==> config.mk <==
export PLATFORM = asap7
export DESIGN_NAME = mdc_clk_gen
export DESIGN_NICKNAME = d
export VERILOG_FILES = /design/src/rtl/mdc_clk_gen.sv
export SDC_FILE = /design/constraint.sdc
export NUM_CORES = 1
export LEC_CHECK = 0
export BUFFER_PORTS_ARGS = -buffer_cell BUFx4_ASAP7_75t_R
export CORE_ASPECT_RATIO = 1.4
export CORE_MARGIN = 2
export CORE_UTILIZATION = 58
export CORNER = TC
export DETAILED_ROUTE_END_ITERATION = 10
export HOLD_SLACK_MARGIN = 8.0
export PLACE_DENSITY_LB_ADDON = 0.08
export SLEW_MARGIN = 25
export SYNTH_ARGS = -nofsm -noshare
export SYNTH_HDL_FRONTEND = slang
export SYNTH_SLANG_ARGS = --single-unit
==> constraint.sdc <==
# times in ps, capacitances in fF
create_clock -name AXI_Clk -period 340 [get_ports AXI_Clk]
set_input_delay 68 -clock AXI_Clk [delete_from_list [all_inputs] [get_ports AXI_Clk]]
set_output_delay 68 -clock AXI_Clk [all_outputs]
set_load 2 [all_outputs]
==> src/rtl/mdc_clk_gen.sv <==
// MDC clock and reset generator: divides AXI_Clk by a programmable half-period, parks
// MDC high without glitches when disabled, and holds MDC_Rst for a set number of MDC periods.
module mdc_clk_gen #(
   parameter int DIV_W        = 8,
   parameter int DEFAULT_HALF = 50,
   parameter int MIN_HALF     = 2,
   parameter int RST_MDC_CYC  = 4
) (
   input  logic             AXI_Clk,
   input  logic             AXI_Rstn,
   input  logic [DIV_W-1:0] Div_Half,
   input  logic             Div_Load,
   input  logic             Clk_En,
   output logic             Div_Err,
   output logic             MDC_Clk,
   output logic             MDC_Rise_Stb,
   output logic             MDC_Fall_Stb,
   output logic             MDC_Rst,
   output logic             MDC_Active
);

   localparam int               RC_W     = $clog2(RST_MDC_CYC + 1);
   localparam logic [RC_W-1:0]  RC_LAST  = RC_W'(RST_MDC_CYC - 1);
   localparam logic [DIV_W-1:0] HALF_RST = DIV_W'(DEFAULT_HALF);
   localparam logic [DIV_W-1:0] HALF_MIN = DIV_W'(MIN_HALF);

   typedef enum logic [1:0] {ST_RST, ST_IDLE, ST_RUN, ST_STOP} state_t;

   state_t           state_q, state_d;
   logic [DIV_W-1:0] cnt_q, cnt_d;
   logic [DIV_W-1:0] half_q, half_d;
   logic [DIV_W-1:0] pend_q, pend_d;
   logic [RC_W-1:0]  rstcnt_q, rstcnt_d;
   logic             mdc_q, mdc_d;
   logic             rise_q, rise_d;
   logic             fall_q, fall_d;
   logic             err_q, err_d;
   logic             mrst_q, mrst_d;
   logic             act_q, act_d;
   logic             term;
   logic             toggle;

   always_comb begin
      state_d  = state_q;
      cnt_d    = cnt_q;
      half_d   = half_q;
      pend_d   = pend_q;
      rstcnt_d = rstcnt_q;
      mdc_d    = mdc_q;
      mrst_d   = mrst_q;
      err_d    = 1'b0;
      toggle   = 1'b0;
      term     = (state_q != ST_IDLE) && (cnt_q == half_q - DIV_W'(1));

      if (Div_Load) begin
         if (Div_Half >= HALF_MIN) pend_d = Div_Half;
         else                      err_d  = 1'b1;
      end

      if (state_q != ST_IDLE) cnt_d = term ? '0 : cnt_q + DIV_W'(1);

      case (state_q)
         ST_RST: toggle = term;
         ST_IDLE: begin
            mdc_d = 1'b1;
            cnt_d = '0;
            if (Clk_En) begin
               state_d = ST_RUN;
               half_d  = pend_q;
            end
         end
         ST_RUN: begin
            toggle = term;
            if (!Clk_En) state_d = ST_STOP;
         end
         ST_STOP: begin
            if (Clk_En) begin
               toggle  = term;
               state_d = ST_RUN;
            end else if (term) begin
               // Only a pending low phase is finished; a high phase simply stays high.
               toggle  = !mdc_q;
               state_d = ST_IDLE;
            end
         end
         default: state_d = ST_RST;
      endcase

      if (toggle) mdc_d = !mdc_q;
      rise_d = toggle && !mdc_q;
      fall_d = toggle && mdc_q;

      // A new half-period only takes effect at a period start, using the value held before this edge.
      if (rise_d) half_d = pend_q;

      if ((state_q == ST_RST) && rise_d) begin
         rstcnt_d = rstcnt_q + RC_W'(1);
         if (rstcnt_q == RC_LAST) begin
            mrst_d  = 1'b0;
            state_d = Clk_En ? ST_RUN : ST_STOP;
         end
      end

      act_d = (state_d != ST_IDLE);
   end

   always_ff @(posedge AXI_Clk) begin
      if (!AXI_Rstn) begin
         state_q  <= ST_RST;
         cnt_q    <= '0;
         half_q   <= HALF_RST;
         pend_q   <= HALF_RST;
         rstcnt_q <= '0;
         mdc_q    <= 1'b1;
         rise_q   <= 1'b0;
         fall_q   <= 1'b0;
         err_q    <= 1'b0;
         mrst_q   <= 1'b1;
         act_q    <= 1'b0;
      end else begin
         state_q  <= state_d;
         cnt_q    <= cnt_d;
         half_q   <= half_d;
         pend_q   <= pend_d;
         rstcnt_q <= rstcnt_d;
         mdc_q    <= mdc_d;
         rise_q   <= rise_d;
         fall_q   <= fall_d;
         err_q    <= err_d;
         mrst_q   <= mrst_d;
         act_q    <= act_d;
      end
   end

   assign Div_Err      = err_q;
   assign MDC_Clk      = mdc_q;
   assign MDC_Rise_Stb = rise_q;
   assign MDC_Fall_Stb = fall_q;
   assign MDC_Rst      = mrst_q;
   assign MDC_Active   = act_q;

endmodule
# Yosys cells after proc, flatten, opt, wreduce, memory -nomap -nowiden
# Cells that the tools add are included.
totals:
  regBits: 35
  inputBits: 12
  wordCells: 56
op_classes:
  addsub: 3
  n_lt_le_gt_ge: 1
  n_eq_ne: 7
  n_mux: 18
  bitwise_logic: 1
  n_reduce_logical: 15
ops:
  columns: ["cell", "count"]
  rows:
  - ["$mux 8", 4]
  - ["$mux 2", 6]
  - ["$add 8x1->8 const B", 1]
  - ["$eq 8x8->1", 1]
  - ["$ge 8x2->1 const B", 1]
  - ["$reduce_and 2->1", 4]
  - ["$sub 8x1->8 const B", 1]
  - ["$mux 1", 6]
  - ["$pmux 2 s3", 1]
  - ["$reduce_bool 2->1", 3]
  - ["$eq 2x2->1 const B", 2]
  - ["$logic_and 1x1->1", 4]
  - ["$ne 2x1->1 const B", 2]
  - ["$reduce_or 2->1", 2]
  - ["$add 3x1->3 const B", 1]
  - ["$eq 3x2->1 const B", 1]
  - ["$eq 2x1->1 const B", 1]
  - ["$logic_not 2->1", 1]
  - ["$pmux 1 s2", 1]
  - ["$logic_not 1->1", 1]
  - ["$not 1->1", 1]

# Depth between registers and ports, before layout
# Gate-level depths: netlist of run 1.
depth:
  word_depth: 10
  mapped_depth: 8

# Worst setup path before layout of run 1
# OpenSTA, ideal clock, no wires.
synth_path:
  path_type: "register to register"
  startpoint: "register half_q[1]"
  endpoint: "register rstcnt_q[2]"
  setup_ps: 20.2
  arrival_time_ps: 302.5
  path_slack_ps: 17.4
  stages_incl_launch_ff: 7
  path_buffers: 0
  path_cell_list: "DFFHQNx1 -> AND4x2 -> XNOR2x2 -> OR4x1 -> OR5x1 -> OAI21x1 -> AND3x2"
synth_via:
  elab_chain_len: 8
synth_lines:
  columns: ["element", "line_no", "text"]
  rows:
  - ["start, declared", "31", "logic [DIV_W-1:0] half_q, half_d;"]
  - ["start signal, assigned", "123", "half_q <= half_d;"]
  - ["$sub 8x1->8 (*)", "53", "term = (state_q != ST_IDLE) && (cnt_q == half_q - DIV_W'(1));"]
  - ["$eq 8x8->1 (*)", "53", null]
  - ["$logic_and 1x1->1 (*)", "53", null]
  - ["$mux 1", "80", "end else if (term) begin"]
  - ["$mux 1", "77", "if (Clk_En) begin"]
  - ["$pmux 1 s2 (*)", "62", "case (state_q)"]
  - ["$logic_and 1x1->1 (*)", "90", "rise_d = toggle && !mdc_q;"]
  - ["$logic_and 1x1->1 (*)", "96", "if ((state_q == ST_RST) && rise_d) begin"]
  - ["end signal, assigned", "125", "rstcnt_q <= rstcnt_d;"]
  - ["end, declared", "33", "logic [RC_W-1:0] rstcnt_q, rstcnt_d;"]
# Mark *: on every way between the ends. The rest lies on a longest branch, timed or not.
# A chain may end at the register's enable or synchronous reset.

# Worst setup path in the final report of run 1
# Same ends and word-level chain as after synthesis.

==> results of run 1 <==
-- worst reg2reg max path, delay by kind of cell, from the launching register on --
kind,cells,stage delay [ps]
xor gates and xnor gates,1,38
AOI/OAI and AO/OA,1,17
and+or+nand+nor,4,193
DFF,1,73
-- layer usage --
metal  track usage  vias up
M4          0.0257       20
M2          0.0794      830
M1               -      663
M7               0        -
M6               0        0
M3          0.0942       76
M5          0.0149        0
-- area by class of cell --
cell class,instances,area (um^2)
clock buffers,8,0.671
fillers,205,12.2
inverters,23,1.01
multi-input cells,119,13.0
flip-flops and latches,35,10.2
well taps,56,1.63
repair buffers,26,2.52
-- through the flow --
stage	cell area (um^2)	worst slack, ps	TNS [ps]	hold slack [ps]	power [W]
after floorplan	24.8	17.4	0	50.8	0.000143
after global placement	28.3	12.0	0	51.7	0.000149
after detailed placement	28.3	7.08	0	52.4	0.000149
after CTS	29.0	5.45	0	37.4	0.000212
after global routing	29.1	-1.44	-2.48	36.1	0.000216
final	29.1	6.30	0	38.0	0.000211
-- sequential cells by signal (all words and copies together) (netlist names) --
signal,cells
MDC_Rst,1
MDC_Fall_Stb,1
Div_Err,1
state_q,2
MDC_Clk,1
rstcnt_q,3
cnt_q,8
MDC_Active,1
MDC_Rise_Stb,1
pend_q,8
half_q,8
-- synthesized netlist by cell type (all sizes together) --
master,count,area [um^2]
AO22,1,0.131
OR2,4,0.379
NAND3,4,0.642
NAND2,22,1.98
OR4,6,0.612
AND3,9,0.802
OAI22,1,0.146
XNOR2,9,1.50
OR3,7,0.612
OA211,12,1.40
BUF,7,0.583
AO221,2,0.292
DFFHQN,35,10.2
OR5,2,0.233
AND4,5,0.525
AO21,3,0.262
INV,23,1.01
AND2,10,0.875
AOI211,1,0.175
AOI21,2,0.233
NOR2,5,0.437
OA21,4,0.408
XOR2,5,0.802
OAI21,5,0.583
-- worst paths after layout --
| path | slack, ps | cells after the start | startpoint | to |
|---|---|---|---|---|
| min | 38 | 2 | Div_Load | Div_Err$_SDFF_PN0_ |
| max | 6 | 6 | half_q[1]$_SDFFE_PN1P_ | rstcnt_q[2]$_SDFFE_PN0P_ |
| min reg2reg | 51 | 1 | MDC_Rst$_SDFFE_PN1P_ | MDC_Rst$_SDFFE_PN1P_ |
| max reg2reg | 6 | 6 | half_q[1]$_SDFFE_PN1P_ | rstcnt_q[2]$_SDFFE_PN0P_ |
-- where the power goes --
part | internal, W | switching [W]
combinational | 0.0000100 | 0.00000746
clock | 0.0000285 | 0.0000387
sequential | 0.000124 | 0.00000295
-- cell families after synthesis --
logic type      synth area share
compound gates             0.146
xor+xnor                  0.0928
flops                      0.411
simple gates               0.286
buf+inv                   0.0640
==> metrics.txt, run 1 <==
# TYPE chip_impl_metric gauge
chip_impl_metric{name="first_pass_iters",unit=""} 4
chip_impl_metric{name="pin_count_of_the_biggest_net_entering_global_routing",unit=""} 23
chip_impl_info{name="setup.worst_path.start_class",value="flip-flop"} 1
chip_impl_metric{name="design.die.area",unit="um^2"} 112
chip_impl_metric{name="grt_util_all_layers",unit=""} 0.0442
chip_impl_metric{name="detail-route-antenna-nets",unit=""} 0
chip_impl_metric{name="port_buffers",unit=""} 17
chip_impl_metric{name="sum_of_routed_wire_segments_on_m2",unit="um"} 137
chip_impl_metric{name="clock_skew",unit="ps"} 4.84
chip_impl_metric{name="cell_count_post_placement",unit=""} 258
chip_impl_metric{name="timing.final.crit_share",unit=""} 0.981
chip_impl_metric{name="vdd_ir_drop_max",unit="V"} 0.00320
chip_impl_metric{name="syn-cell-area",unit="um^2"} 24.8
chip_impl_metric{name="cts_buffer_depth",unit=""} 2
chip_impl_metric{name="wl_m4",unit="um"} 34
chip_impl_metric{name="clk_sinks",unit=""} 35
chip_impl_metric{name="drt-total-wl",unit="um"} 392
chip_impl_metric{name="hold_violations",unit=""} 0
chip_impl_metric{name="detailroute.via_count",unit=""} 1589
chip_impl_metric{name="final-setup-viol-count",unit=""} 0
chip_impl_metric{name="globalplace.congestion",unit=""} 0.521
chip_impl_info{name="grt_setup_unrepaired",value="true"} 1
chip_impl_info{name="ctsRootBufferMaster",value="BUFx2"} 1
chip_impl_metric{name="postCtsSetupBuffers",unit=""} 0
chip_impl_metric{name="post_drt_wl_per_cell",unit="um"} 1.47
chip_impl_metric{name="synth.yosys.warnings",unit=""} 1
chip_impl_metric{name="netlist_instances",unit=""} 184
chip_impl_info{name="timing.critical_path.cells",value="AND4x2 > XNOR2x2 > OR4x1 > OR5x1 > OAI21x1 > AND3x2"} 1
chip_impl_metric{name="floorplan.initialDensity",unit=""} 0.602
chip_impl_metric{name="synth_seq_cells",unit=""} 35
chip_impl_metric{name="max_slew_margin",unit=""} 0.657
chip_impl_info{name="route.top_layer_used",value="M5"} 1
chip_impl_metric{name="area_delta_synth_final",unit="%"} 17.1
chip_impl_metric{name="vias_per_cell",unit=""} 5.95
chip_impl_metric{name="dieHeight",unit="um"} 11.7
chip_impl_metric{name="cpPeakStageDelay",unit="ps"} 73
chip_impl_metric{name="final_layout_size_suffix_gt1_frac",unit=""} 0.365
chip_impl_info{name="crit_end_category",value="flip-flop"} 1
chip_impl_info{name="layout.cells.most_common_list",value="DFFHQNx1, INVx1, NAND2x1, BUFx4, OA211x2"} 1
chip_impl_metric{name="cts_buf_count",unit=""} 5
chip_impl_metric{name="nNetsFinal",unit=""} 222
chip_impl_metric{name="worst_pin_slew",unit="ps"} 110
chip_impl_info{name="worst_path_max_delay_cell",value="DFFHQNx1"} 1
chip_impl_metric{name="slew_violations",unit=""} 0
chip_impl_metric{name="design.core.area",unit="um^2"} 41.2
chip_impl_metric{name="pwr_density_cell",unit="nW/um^2"} 7270
chip_impl_metric{name="cts.htree.levels",unit=""} 2
chip_impl_metric{name="required",unit="ps"} 379
chip_impl_metric{name="avgSynthCellArea",unit="um^2"} 0.135
chip_impl_metric{name="insertedDiodeCount",unit=""} 0
chip_impl_metric{name="m3WireLength",unit="um"} 204
chip_impl_metric{name="power.static_leakage",unit="nW"} 27.3
chip_impl_metric{name="finalCriticalPeriod",unit="ps"} 334
chip_impl_info{name="status",value="finished, final reports clean"} 1
chip_impl_metric{name="finish.cell_count_without_fillers",unit=""} 267
chip_impl_metric{name="wire_length_of_the_first_global_routing_pass",unit="um"} 638
chip_impl_metric{name="dp.final_hpwl",unit="um"} 306
chip_impl_metric{name="gr-total-overflow",unit=""} 0
chip_impl_metric{name="top_level_ports",unit=""} 18
chip_impl_metric{name="clock_latency",unit="ps"} 51
chip_impl_metric{name="route.detailed.drc",unit=""} 0
chip_impl_metric{name="final_util",unit=""} 0.705
chip_impl_metric{name="post_cts_resize_count",unit=""} 0
chip_impl_metric{name="grt_pass1_vias",unit=""} 1516
chip_impl_metric{name="syn_nets",unit=""} 196
chip_impl_info{name="type_of_the_tightest_min_delay_check",value="primary input to flip-flop"} 1
chip_impl_info{name="worst-setup-path-type",value="flip-flop to flip-flop"} 1
chip_impl_metric{name="critical_path.max_fanout",unit=""} 4
chip_impl_metric{name="synth.yosys.seq_area_share",unit=""} 0.411
chip_impl_metric{name="critPathArrivalTime",unit="ps"} 372
chip_impl_metric{name="drtIter0Drc",unit=""} 28
chip_impl_metric{name="clkTransAtPathRegs",unit="ps"} 32
chip_impl_metric{name="die_w",unit="um"} 9.53
chip_impl_info{name="layout.cells.most_common",value="DFFHQNx1"} 1
chip_impl_info{name="critPathTopFamily",value="simple AND/OR/NAND/NOR gates"} 1
chip_impl_metric{name="cap_viol_max_count",unit=""} 0
chip_impl_metric{name="num_rows",unit=""} 28
chip_impl_metric{name="yosysUniqueCellTypes",unit=""} 30
chip_impl_metric{name="achievable-frequency",unit="GHz"} 3.00
chip_impl_metric{name="ctsHoldBuffers",unit=""} 0
chip_impl_info{name="cts_tree",value="built"} 1
chip_impl_metric{name="worst-path-buf-inv",unit=""} 0
Power figures use the tool's default switching activity.
==> inputs of run 2 (changes only) <==
- CORE_UTILIZATION: 58 -> 53
- clock period: 340 -> 300 ps (I/O delays scaled with it)
==> run 2 against run 1 <==
The run now ends with negative setup slack unresolved. Via count increased by 6.5%. Sequential cell count did not move. Combinational power is 22% higher. Worst setup slack lost 30 ps. Utilization fell by 0.83 points. Non-clock buffer count increased by 18. Die area rose by 5.8%.
==> metrics.txt, run 2 (synthesized netlist as in run 1, its figures left out) <==
# TYPE chip_impl_metric gauge
chip_impl_info{name="critPathTopFamily",value="simple AND/OR/NAND/NOR gates"} 1
chip_impl_metric{name="clock_latency",unit="ps"} 51
chip_impl_metric{name="worst_r2r_path_depth",unit=""} 6
chip_impl_info{name="layout.cells.most_common",value="DFFHQNx1"} 1
chip_impl_metric{name="cpPeakStageDelay",unit="ps"} 73
chip_impl_info{name="grt_setup_unrepaired",value="true"} 1
chip_impl_info{name="ctsRootBufferMaster",value="BUFx2"} 1
chip_impl_metric{name="cell_count_post_placement",unit=""} 275
chip_impl_metric{name="gr-total-overflow",unit=""} 0
chip_impl_metric{name="achievable-frequency",unit="GHz"} 3.09
chip_impl_info{name="timing.critical_path.cells",value="AND4x2 > XNOR2x2 > OR4x1 > OR5x1 > OAI21x1 > AND3x2"} 1
chip_impl_metric{name="comb_power_share",unit=""} 0.088
chip_impl_metric{name="worst_pin_slew",unit="ps"} 67.6
chip_impl_metric{name="timing.final.crit_share",unit=""} 1.08
chip_impl_metric{name="cap_viol_max_count",unit=""} 0
chip_impl_metric{name="final.setup.tns",unit="ps"} -342
chip_impl_metric{name="layout_setup_ws",unit="ps"} -23.6
chip_impl_metric{name="design.core.area",unit="um^2"} 44.8
chip_impl_metric{name="required",unit="ps"} 340
chip_impl_metric{name="worstHoldPathCells",unit=""} 2
chip_impl_metric{name="post_drt_wl_per_cell",unit="um"} 1.58
chip_impl_metric{name="area_delta_synth_final",unit="%"} 25.8
chip_impl_metric{name="design.die.area",unit="um^2"} 118
chip_impl_metric{name="drt-total-wl",unit="um"} 454
chip_impl_info{name="worst-setup-path-type",value="flip-flop to flip-flop"} 1
chip_impl_metric{name="detail-route-antenna-nets",unit=""} 0
chip_impl_metric{name="nNetsFinal",unit=""} 240
chip_impl_metric{name="final_layout_size_suffix_gt1_frac",unit=""} 0.428
chip_impl_info{name="hold_end",value="Div_Err$_SDFF_PN0_"} 1
chip_impl_metric{name="first_pass_iters",unit=""} 3
chip_impl_metric{name="vdd_ir_drop_max",unit="V"} 0.00418
chip_impl_info{name="setup.worst_path.start",value="half_q[1]$_SDFFE_PN1P_"} 1
chip_impl_metric{name="top_level_ports",unit=""} 18
chip_impl_metric{name="num_rows",unit=""} 29
chip_impl_metric{name="critical_path.max_fanout",unit=""} 4
chip_impl_info{name="failed_checks",value="negative setup slack"} 1
chip_impl_metric{name="crit_cells",unit=""} 6
chip_impl_info{name="setup.worst_path.start_class",value="flip-flop"} 1
chip_impl_metric{name="floorplan.initialDensity",unit=""} 0.554
chip_impl_metric{name="dp.final_hpwl",unit="um"} 355
chip_impl_metric{name="worst-path-buf-inv",unit=""} 0
chip_impl_metric{name="clock_skew",unit="ps"} 3.90
chip_impl_metric{name="max_slew_margin",unit=""} 0.789
chip_impl_metric{name="cts_buffer_depth",unit=""} 2
chip_impl_metric{name="globalplace.congestion",unit=""} 0.536
chip_impl_metric{name="m3WireLength",unit="um"} 259
chip_impl_metric{name="ff2ff_setup_slack",unit="ps"} -24
chip_impl_metric{name="detailroute.via_count",unit=""} 1692
chip_impl_info{name="reg.largest.list",value="cnt_q (8), half_q (8), pend_q (8)"} 1
chip_impl_metric{name="pin_count_of_the_biggest_net_entering_global_routing",unit=""} 23
chip_impl_metric{name="multi_input_comb_area",unit="um^2"} 13.3
chip_impl_metric{name="grt_pass1_vias",unit=""} 1731
chip_impl_info{name="cts_tree",value="built"} 1
chip_impl_metric{name="clock_power_share",unit=""} 0.319
chip_impl_metric{name="pwr_density_cell",unit="nW/um^2"} 7740
chip_impl_metric{name="final_util",unit=""} 0.697
chip_impl_metric{name="grt_util_all_layers",unit=""} 0.0479
chip_impl_metric{name="port_buffers",unit=""} 17
chip_impl_metric{name="vias_per_cell",unit=""} 5.90
chip_impl_info{name="status",value="finished with violations"} 1
chip_impl_info{name="hp-start",value="Div_Load"} 1
chip_impl_metric{name="critPathArrivalTime",unit="ps"} 363
chip_impl_metric{name="power.static_leakage",unit="nW"} 32.2
chip_impl_metric{name="hold_violations",unit=""} 0
chip_impl_metric{name="clk_sinks",unit=""} 35
chip_impl_metric{name="insertedDiodeCount",unit=""} 0
chip_impl_metric{name="route.detailed.drc",unit=""} 0
chip_impl_metric{name="die_w",unit="um"} 9.78
chip_impl_metric{name="clkTransAtPathRegs",unit="ps"} 32
chip_impl_metric{name="seq_power_share",unit=""} 0.593
chip_impl_metric{name="final.fill_count",unit=""} 256
chip_impl_metric{name="sum_of_routed_wire_segments_on_m2",unit="um"} 157
chip_impl_metric{name="slew_violations",unit=""} 0
chip_impl_metric{name="wire_length_of_the_first_global_routing_pass",unit="um"} 750
chip_impl_info{name="type_of_the_tightest_min_delay_check",value="primary input to flip-flop"} 1
chip_impl_metric{name="finish.cell_count_without_fillers",unit=""} 287
chip_impl_metric{name="internal_power",unit="W"} 0.000185
chip_impl_metric{name="drtIter0Drc",unit=""} 38
chip_impl_metric{name="finalCriticalPeriod",unit="ps"} 324
chip_impl_metric{name="ctsHoldBuffers",unit=""} 0
chip_impl_info{name="layout.cells.most_common_list",value="DFFHQNx1, INVx1, BUFx3, NAND2x1, BUFx4"} 1
chip_impl_info{name="crit_end_category",value="flip-flop"} 1
chip_impl_info{name="worst_path_max_delay_cell",value="DFFHQNx1"} 1
chip_impl_metric{name="final-seq-area",unit="um^2"} 10.2
chip_impl_metric{name="cts.htree.levels",unit=""} 2
chip_impl_metric{name="final-setup-viol-count",unit=""} 26
chip_impl_info{name="regToRegStartpoint",value="half_q[1]$_SDFFE_PN1P_"} 1
chip_impl_metric{name="dieHeight",unit="um"} 12.1
chip_impl_metric{name="sw_frac_of_total",unit=""} 0.236
chip_impl_metric{name="cts_buf_count",unit=""} 5
chip_impl_info{name="rr_endpoint",value="rstcnt_q[2]$_SDFFE_PN0P_"} 1
chip_impl_metric{name="wl_m4",unit="um"} 21
chip_impl_metric{name="netSwitchingPower",unit="W"} 0.0000571
==> run 2: cell types whose count changed in the layout (fill, tap and decap cells not counted), sizes merged <==
cell | previous run | this run
BUF | 34 | 52
==> run 2: worst reg2reg max path: cells and delay by family, from the launching register on <==
family,cells,stage delay [ps]
XOR/XNOR,1,38
AND/OR/NAND/NOR,4,184
flip-flops,1,73
AO/OA/AOI/OAI,1,17
==> run 2: worst max path at each step <==
stage / to / slack, ps
3_5_place_dp: rstcnt_q[2]$_SDFFE_PN0P_ / -23
2_1_floorplan: half_q[6]$_SDFFE_PN0P_ / -19
6_report: rstcnt_q[2]$_SDFFE_PN0P_ / -24
5_1_grt: rstcnt_q[2]$_SDFFE_PN0P_ / -31
4_1_cts: rstcnt_q[2]$_SDFFE_PN0P_ / -23
3_3_place_gp: rstcnt_q[2]$_SDFFE_PN0P_ / -21
==> run 2: area by class of cell <==
| cell class | count | area share |
|---|---|---|
| Tap cell | 58 | 0.0542 |
| Clock buffer | 8 | 0.0215 |
| Multi-Input combinational cell | 119 | 0.425 |
| Sequential cell | 35 | 0.327 |
| Inverter | 23 | 0.0322 |
| Timing Repair Buffer | 44 | 0.141 |
==> run 2: per-stage QoR <==
step                power [W]  hold WS, ps  worst slack (ps)  cell area [um^2]
global route         0.000249         27.1             -31.4              31.2
detailed placement   0.000171         53.0             -22.6              29.8
CTS                  0.000243         29.5             -22.7              31.0
global placement     0.000170         52.0             -21.2              29.8
floorplan            0.000162         50.8             -19.2              24.9
finish               0.000242         30.1             -23.6              31.2
==> run 2: routing by layer <==
layer / vias up / part of all wire / global-route usage
M5: 0 / 0.033 / 0.0159
M7: - / 0 / 0
M2: 922 / 0.35 / 0.0834
M4: 14 / 0.046 / 0.0178
M3: 54 / 0.57 / 0.112
M1: 702 / - / -
M6: 0 / 0 / 0
==> run 2: timing repair <==
item / 4_1_cts / 5_1_grt
gates resized for setup: 3 / 3
pin swaps: 13 / 13
endpoints found under the setup margin: 26 / 26
gates cloned: 1 / 0
setup buffers: 2 / 1
hold endpoints to repair: 0 / 0
==> run 2: power groups by stage <==
stage,clock network [W],logic (W),registers (W)
after floorplan,0,0.0000128,0.000150
after global placement,0,0.0000208,0.000149
after detailed placement,0,0.0000212,0.000149
after CTS,0.0000787,0.0000213,0.000143
after global routing,0.0000829,0.0000221,0.000144
final,0.0000770,0.0000213,0.000143
==> inputs of run 3 (changes only) <==
- ABC_AREA: default -> 1
- CORE_UTILIZATION: 53 -> 54
==> run 3 against run 2 <==
Global-route usage fell by 0.18 points. Worst hold slack improved by 1.4 ps. Utilization barely moved. Clock skew rose by 0.59 ps. Clock power barely moved. First-iteration DRC count fell by 58%. Wire length rose by 2.4%. Final area rose by 21%. Largest power group unchanged. Total power rose by 2.3%. Synthesized cell count rose by 29%. Fmax fell by 3.5%. The run still ends with negative setup slack unresolved. Critical path type unchanged.
==> metrics.txt, run 3 <==
# TYPE chip_impl_metric gauge
chip_impl_metric{name="critical_path.max_fanout",unit=""} 6
chip_impl_metric{name="layout_setup_ws",unit="ps"} -35.4
chip_impl_metric{name="dieHeight",unit="um"} 12.8
chip_impl_metric{name="route.detailed.drc",unit=""} 0
chip_impl_metric{name="seq_power_share",unit=""} 0.578
chip_impl_metric{name="yosysUniqueCellTypes",unit=""} 30
chip_impl_metric{name="dp.final_hpwl",unit="um"} 381
chip_impl_metric{name="sum_of_routed_wire_segments_on_m2",unit="um"} 163
chip_impl_metric{name="cts.htree.levels",unit=""} 2
chip_impl_info{name="layout.cells.most_common_list",value="INVx1, DFFHQNx1, BUFx3, NOR2x1, NAND2x1"} 1
chip_impl_metric{name="drtIter0Drc",unit=""} 16
chip_impl_info{name="status",value="finished with violations"} 1
chip_impl_info{name="setup.worst_path.start_class",value="flip-flop"} 1
chip_impl_metric{name="power.static_leakage",unit="nW"} 39.6
chip_impl_metric{name="globalplace.congestion",unit=""} 0.540
chip_impl_info{name="worst-setup-path-type",value="flip-flop to flip-flop"} 1
chip_impl_info{name="cts_tree",value="built"} 1
chip_impl_info{name="hold_end",value="Div_Err$_SDFF_PN0_"} 1
chip_impl_metric{name="synth_seq_cells",unit=""} 35
chip_impl_metric{name="wire_length_of_the_first_global_routing_pass",unit="um"} 817
chip_impl_metric{name="port_buffers",unit=""} 17
chip_impl_metric{name="detailroute.via_count",unit=""} 1943
chip_impl_metric{name="wl_m4",unit="um"} 34
chip_impl_metric{name="hold_violations",unit=""} 0
chip_impl_info{name="netlist_top_cells_count",value="INVx1, DFFHQNx1, NAND2x1, NOR2x1, OAI21x1"} 1
chip_impl_metric{name="top_level_ports",unit=""} 18
chip_impl_metric{name="comb_power_share",unit=""} 0.109
chip_impl_metric{name="worstHoldPathCells",unit=""} 2
chip_impl_info{name="regToRegStartpoint",value="half_q[1]$_SDFFE_PN1P_"} 1
chip_impl_metric{name="syn_nets",unit=""} 250
chip_impl_metric{name="final-setup-viol-count",unit=""} 20
chip_impl_metric{name="num_rows",unit=""} 32
chip_impl_metric{name="clock_power_share",unit=""} 0.313
chip_impl_metric{name="internal_power",unit="W"} 0.000187
chip_impl_metric{name="vias_per_cell",unit=""} 5.41
chip_impl_metric{name="floorplan.initialDensity",unit=""} 0.558
chip_impl_info{name="reg.largest.list",value="cnt_q (8), half_q (8), pend_q (8)"} 1
chip_impl_metric{name="slew_violations",unit=""} 0
chip_impl_metric{name="finalCriticalPeriod",unit="ps"} 335
chip_impl_metric{name="cts_buffer_depth",unit=""} 2
chip_impl_metric{name="cap_viol_max_count",unit=""} 0
chip_impl_metric{name="achievable-frequency",unit="GHz"} 2.98
chip_impl_metric{name="design.die.area",unit="um^2"} 133
chip_impl_metric{name="synth.yosys.seq_area_share",unit=""} 0.338
chip_impl_info{name="synth_top_flop_cell",value="DFFHQNx1"} 1
chip_impl_metric{name="vdd_ir_drop_max",unit="V"} 0.00194
chip_impl_metric{name="ff2ff_setup_slack",unit="ps"} -35
chip_impl_metric{name="syn-cell-area",unit="um^2"} 30.2
chip_impl_metric{name="critPathArrivalTime",unit="ps"} 374
chip_impl_metric{name="first_pass_iters",unit=""} 4
chip_impl_info{name="rr_endpoint",value="half_q[6]$_SDFFE_PN0P_"} 1
chip_impl_metric{name="finish.cell_count_without_fillers",unit=""} 359
chip_impl_metric{name="final_layout_size_suffix_gt1_frac",unit=""} 0.373
chip_impl_metric{name="nNetsFinal",unit=""} 306
chip_impl_metric{name="netlist_instances",unit=""} 238
chip_impl_metric{name="avgSynthCellArea",unit="um^2"} 0.127
chip_impl_metric{name="grt_pass1_vias",unit=""} 1962
chip_impl_metric{name="clock_skew",unit="ps"} 4.49
chip_impl_metric{name="fraction_of_synthesis_flops_using_an_asynchronous_set_or_reset_pin",unit=""} 0
chip_impl_metric{name="clk_sinks",unit=""} 35
chip_impl_metric{name="synth_top_cell_area_share",unit=""} 0.338
chip_impl_metric{name="synth.yosys.warnings",unit=""} 1
chip_impl_metric{name="area_delta_synth_final",unit="%"} 25.0
chip_impl_metric{name="pwr_density_cell",unit="nW/um^2"} 6550
chip_impl_metric{name="required",unit="ps"} 339
chip_impl_metric{name="worst_r2r_path_depth",unit=""} 13
chip_impl_info{name="synth_largest_area_cell",value="DFFHQNx1"} 1
chip_impl_metric{name="ctsHoldBuffers",unit=""} 0
chip_impl_info{name="hp-start",value="Div_Load"} 1
chip_impl_metric{name="clock_latency",unit="ps"} 52
chip_impl_metric{name="design.core.area",unit="um^2"} 54.1
chip_impl_metric{name="post_drt_wl_per_cell",unit="um"} 1.30
chip_impl_info{name="type_of_the_tightest_min_delay_check",value="primary input to flip-flop"} 1
chip_impl_metric{name="final_util",unit=""} 0.697
chip_impl_metric{name="clkTransAtPathRegs",unit="ps"} 33
chip_impl_metric{name="insertedDiodeCount",unit=""} 0
chip_impl_metric{name="m3WireLength",unit="um"} 254
chip_impl_info{name="synth.most_common_cell",value="INVx1"} 1
chip_impl_metric{name="die_w",unit="um"} 10.3
chip_impl_metric{name="cts_buf_count",unit=""} 5
chip_impl_metric{name="detail-route-antenna-nets",unit=""} 0
chip_impl_metric{name="gr-total-overflow",unit=""} 0
chip_impl_metric{name="pin_count_of_the_biggest_net_entering_global_routing",unit=""} 21
chip_impl_metric{name="netSwitchingPower",unit="W"} 0.0000603
chip_impl_metric{name="cell_count_post_placement",unit=""} 345
chip_impl_metric{name="drt-total-wl",unit="um"} 465
chip_impl_metric{name="worst_pin_slew",unit="ps"} 102
chip_impl_metric{name="timing.final.crit_share",unit=""} 1.12
chip_impl_info{name="grt_setup_unrepaired",value="true"} 1
chip_impl_info{name="layout.cells.most_common",value="INVx1"} 1
chip_impl_metric{name="sw_frac_of_total",unit=""} 0.244
chip_impl_metric{name="max_slew_margin",unit=""} 0.681
chip_impl_info{name="failed_checks",value="negative setup slack"} 1
chip_impl_metric{name="grt_util_all_layers",unit=""} 0.0461
chip_impl_info{name="ctsRootBufferMaster",value="BUFx2"} 1
chip_impl_info{name="synthTopCellsByArea",value="DFFHQNx1, NAND2x1, NOR2x1"} 1
chip_impl_info{name="crit_end_category",value="flip-flop"} 1
## run 3: cell types whose count changed in the layout (fill, tap and decap cells not counted), sizes merged, moves of 5 or more
cell   previous run  this run
AOI21             2        15
BUF              52        65
INV              23        43
NAND2            22        28
NAND3             4         9
NOR2              5        29
OAI21             5        16
OR4               6         1
XNOR2             9         2
## run 3: repair_timing
item,4_1_cts,5_1_grt
setup buffers,2,3
resized for setup,8,3
pin swaps,11,7
endpoints found under the setup margin,22,24
cloned,1,0
## run 3: final cells by class
| type | instances | area, um^2 |
|---|---|---|
| clock buffer | 8 | 0.671 |
| fill | 311 | 16.4 |
| inverter | 43 | 1.92 |
| multi-input combinational | 152 | 17.5 |
| sequential | 35 | 10.2 |
| tap | 64 | 1.87 |
| timing repair buffer | 57 | 5.58 |
## run 3: power groups by stage
stage | sequential, W | clock (W) | combinational (W)
after global placement | 0.000149 | 0 | 0.0000267
after floorplan | 0.000149 | 0 | 0.0000181
after detailed placement | 0.000149 | 0 | 0.0000268
final | 0.000143 | 0.0000773 | 0.0000270
after global routing | 0.000143 | 0.0000831 | 0.0000281
after CTS | 0.000143 | 0.0000790 | 0.0000270
## run 3: critical path, cell delays in order (launching register included)
cell and delay, ps:
DFFHQNx2 77, BUFx3 31, XOR2x2 34, NAND2x1 9
NAND2x1 13, OAI21x1 16, NOR2x1 20, NAND3x2 16
NOR2x2 18, NAND2x2 13, NAND2x2 23, BUFx3 24
OAI21x1 14, NOR2x2 12
## run 3: worst max path at each step
stage | start | to | slack (ps) | cells after the start
floorplan | half_q[1]$_SDFFE_PN1P_ | half_q[3]$_SDFFE_PN0P_ | -34 | 14
global placement | half_q[1]$_SDFFE_PN1P_ | half_q[0]$_SDFFE_PN0P_ | -36 | 13
detailed placement | half_q[1]$_SDFFE_PN1P_ | half_q[2]$_SDFFE_PN0P_ | -41 | 13
CTS | half_q[1]$_SDFFE_PN1P_ | half_q[6]$_SDFFE_PN0P_ | -38 | 13
global route | half_q[1]$_SDFFE_PN1P_ | half_q[6]$_SDFFE_PN0P_ | -48 | 13
finish | half_q[1]$_SDFFE_PN1P_ | half_q[6]$_SDFFE_PN0P_ | -35 | 13
## run 3: cells by family after synthesis
| kind of cell | after synthesis | share of synthesized area |
|---|---|---|
| AO/OA/AOI/OAI | 47 | 0.174 |
| XOR/XNOR | 8 | 0.0430 |
| flip-flops | 35 | 0.338 |
| buffers and inverters | 51 | 0.0942 |
| AND/OR/NAND/NOR | 97 | 0.351 |
## run 3: metal layers
metal,track usage,up-vias,part of all wire
M6,0,0,0
M3,0.107,43,0.55
M5,0.0158,0,0.026
M7,0,-,0
M1,-,861,-
M2,0.0790,1025,0.35
M4,0.0205,14,0.073
## run 3: per-stage QoR
step	area, um^2	setup slack (ps)	hold slack (ps)	setup TNS, ps	total power [W]
global placement	36.1	-35.7	64.0	-510	0.000176
finish	37.7	-35.4	31.5	-508	0.000247
floorplan	30.2	-34.4	62.6	-311	0.000167
CTS	37.4	-38.2	30.4	-546	0.000249
global route	37.7	-48.3	28.5	-789	0.000254
detailed placement	36.1	-40.6	65.5	-596	0.000176
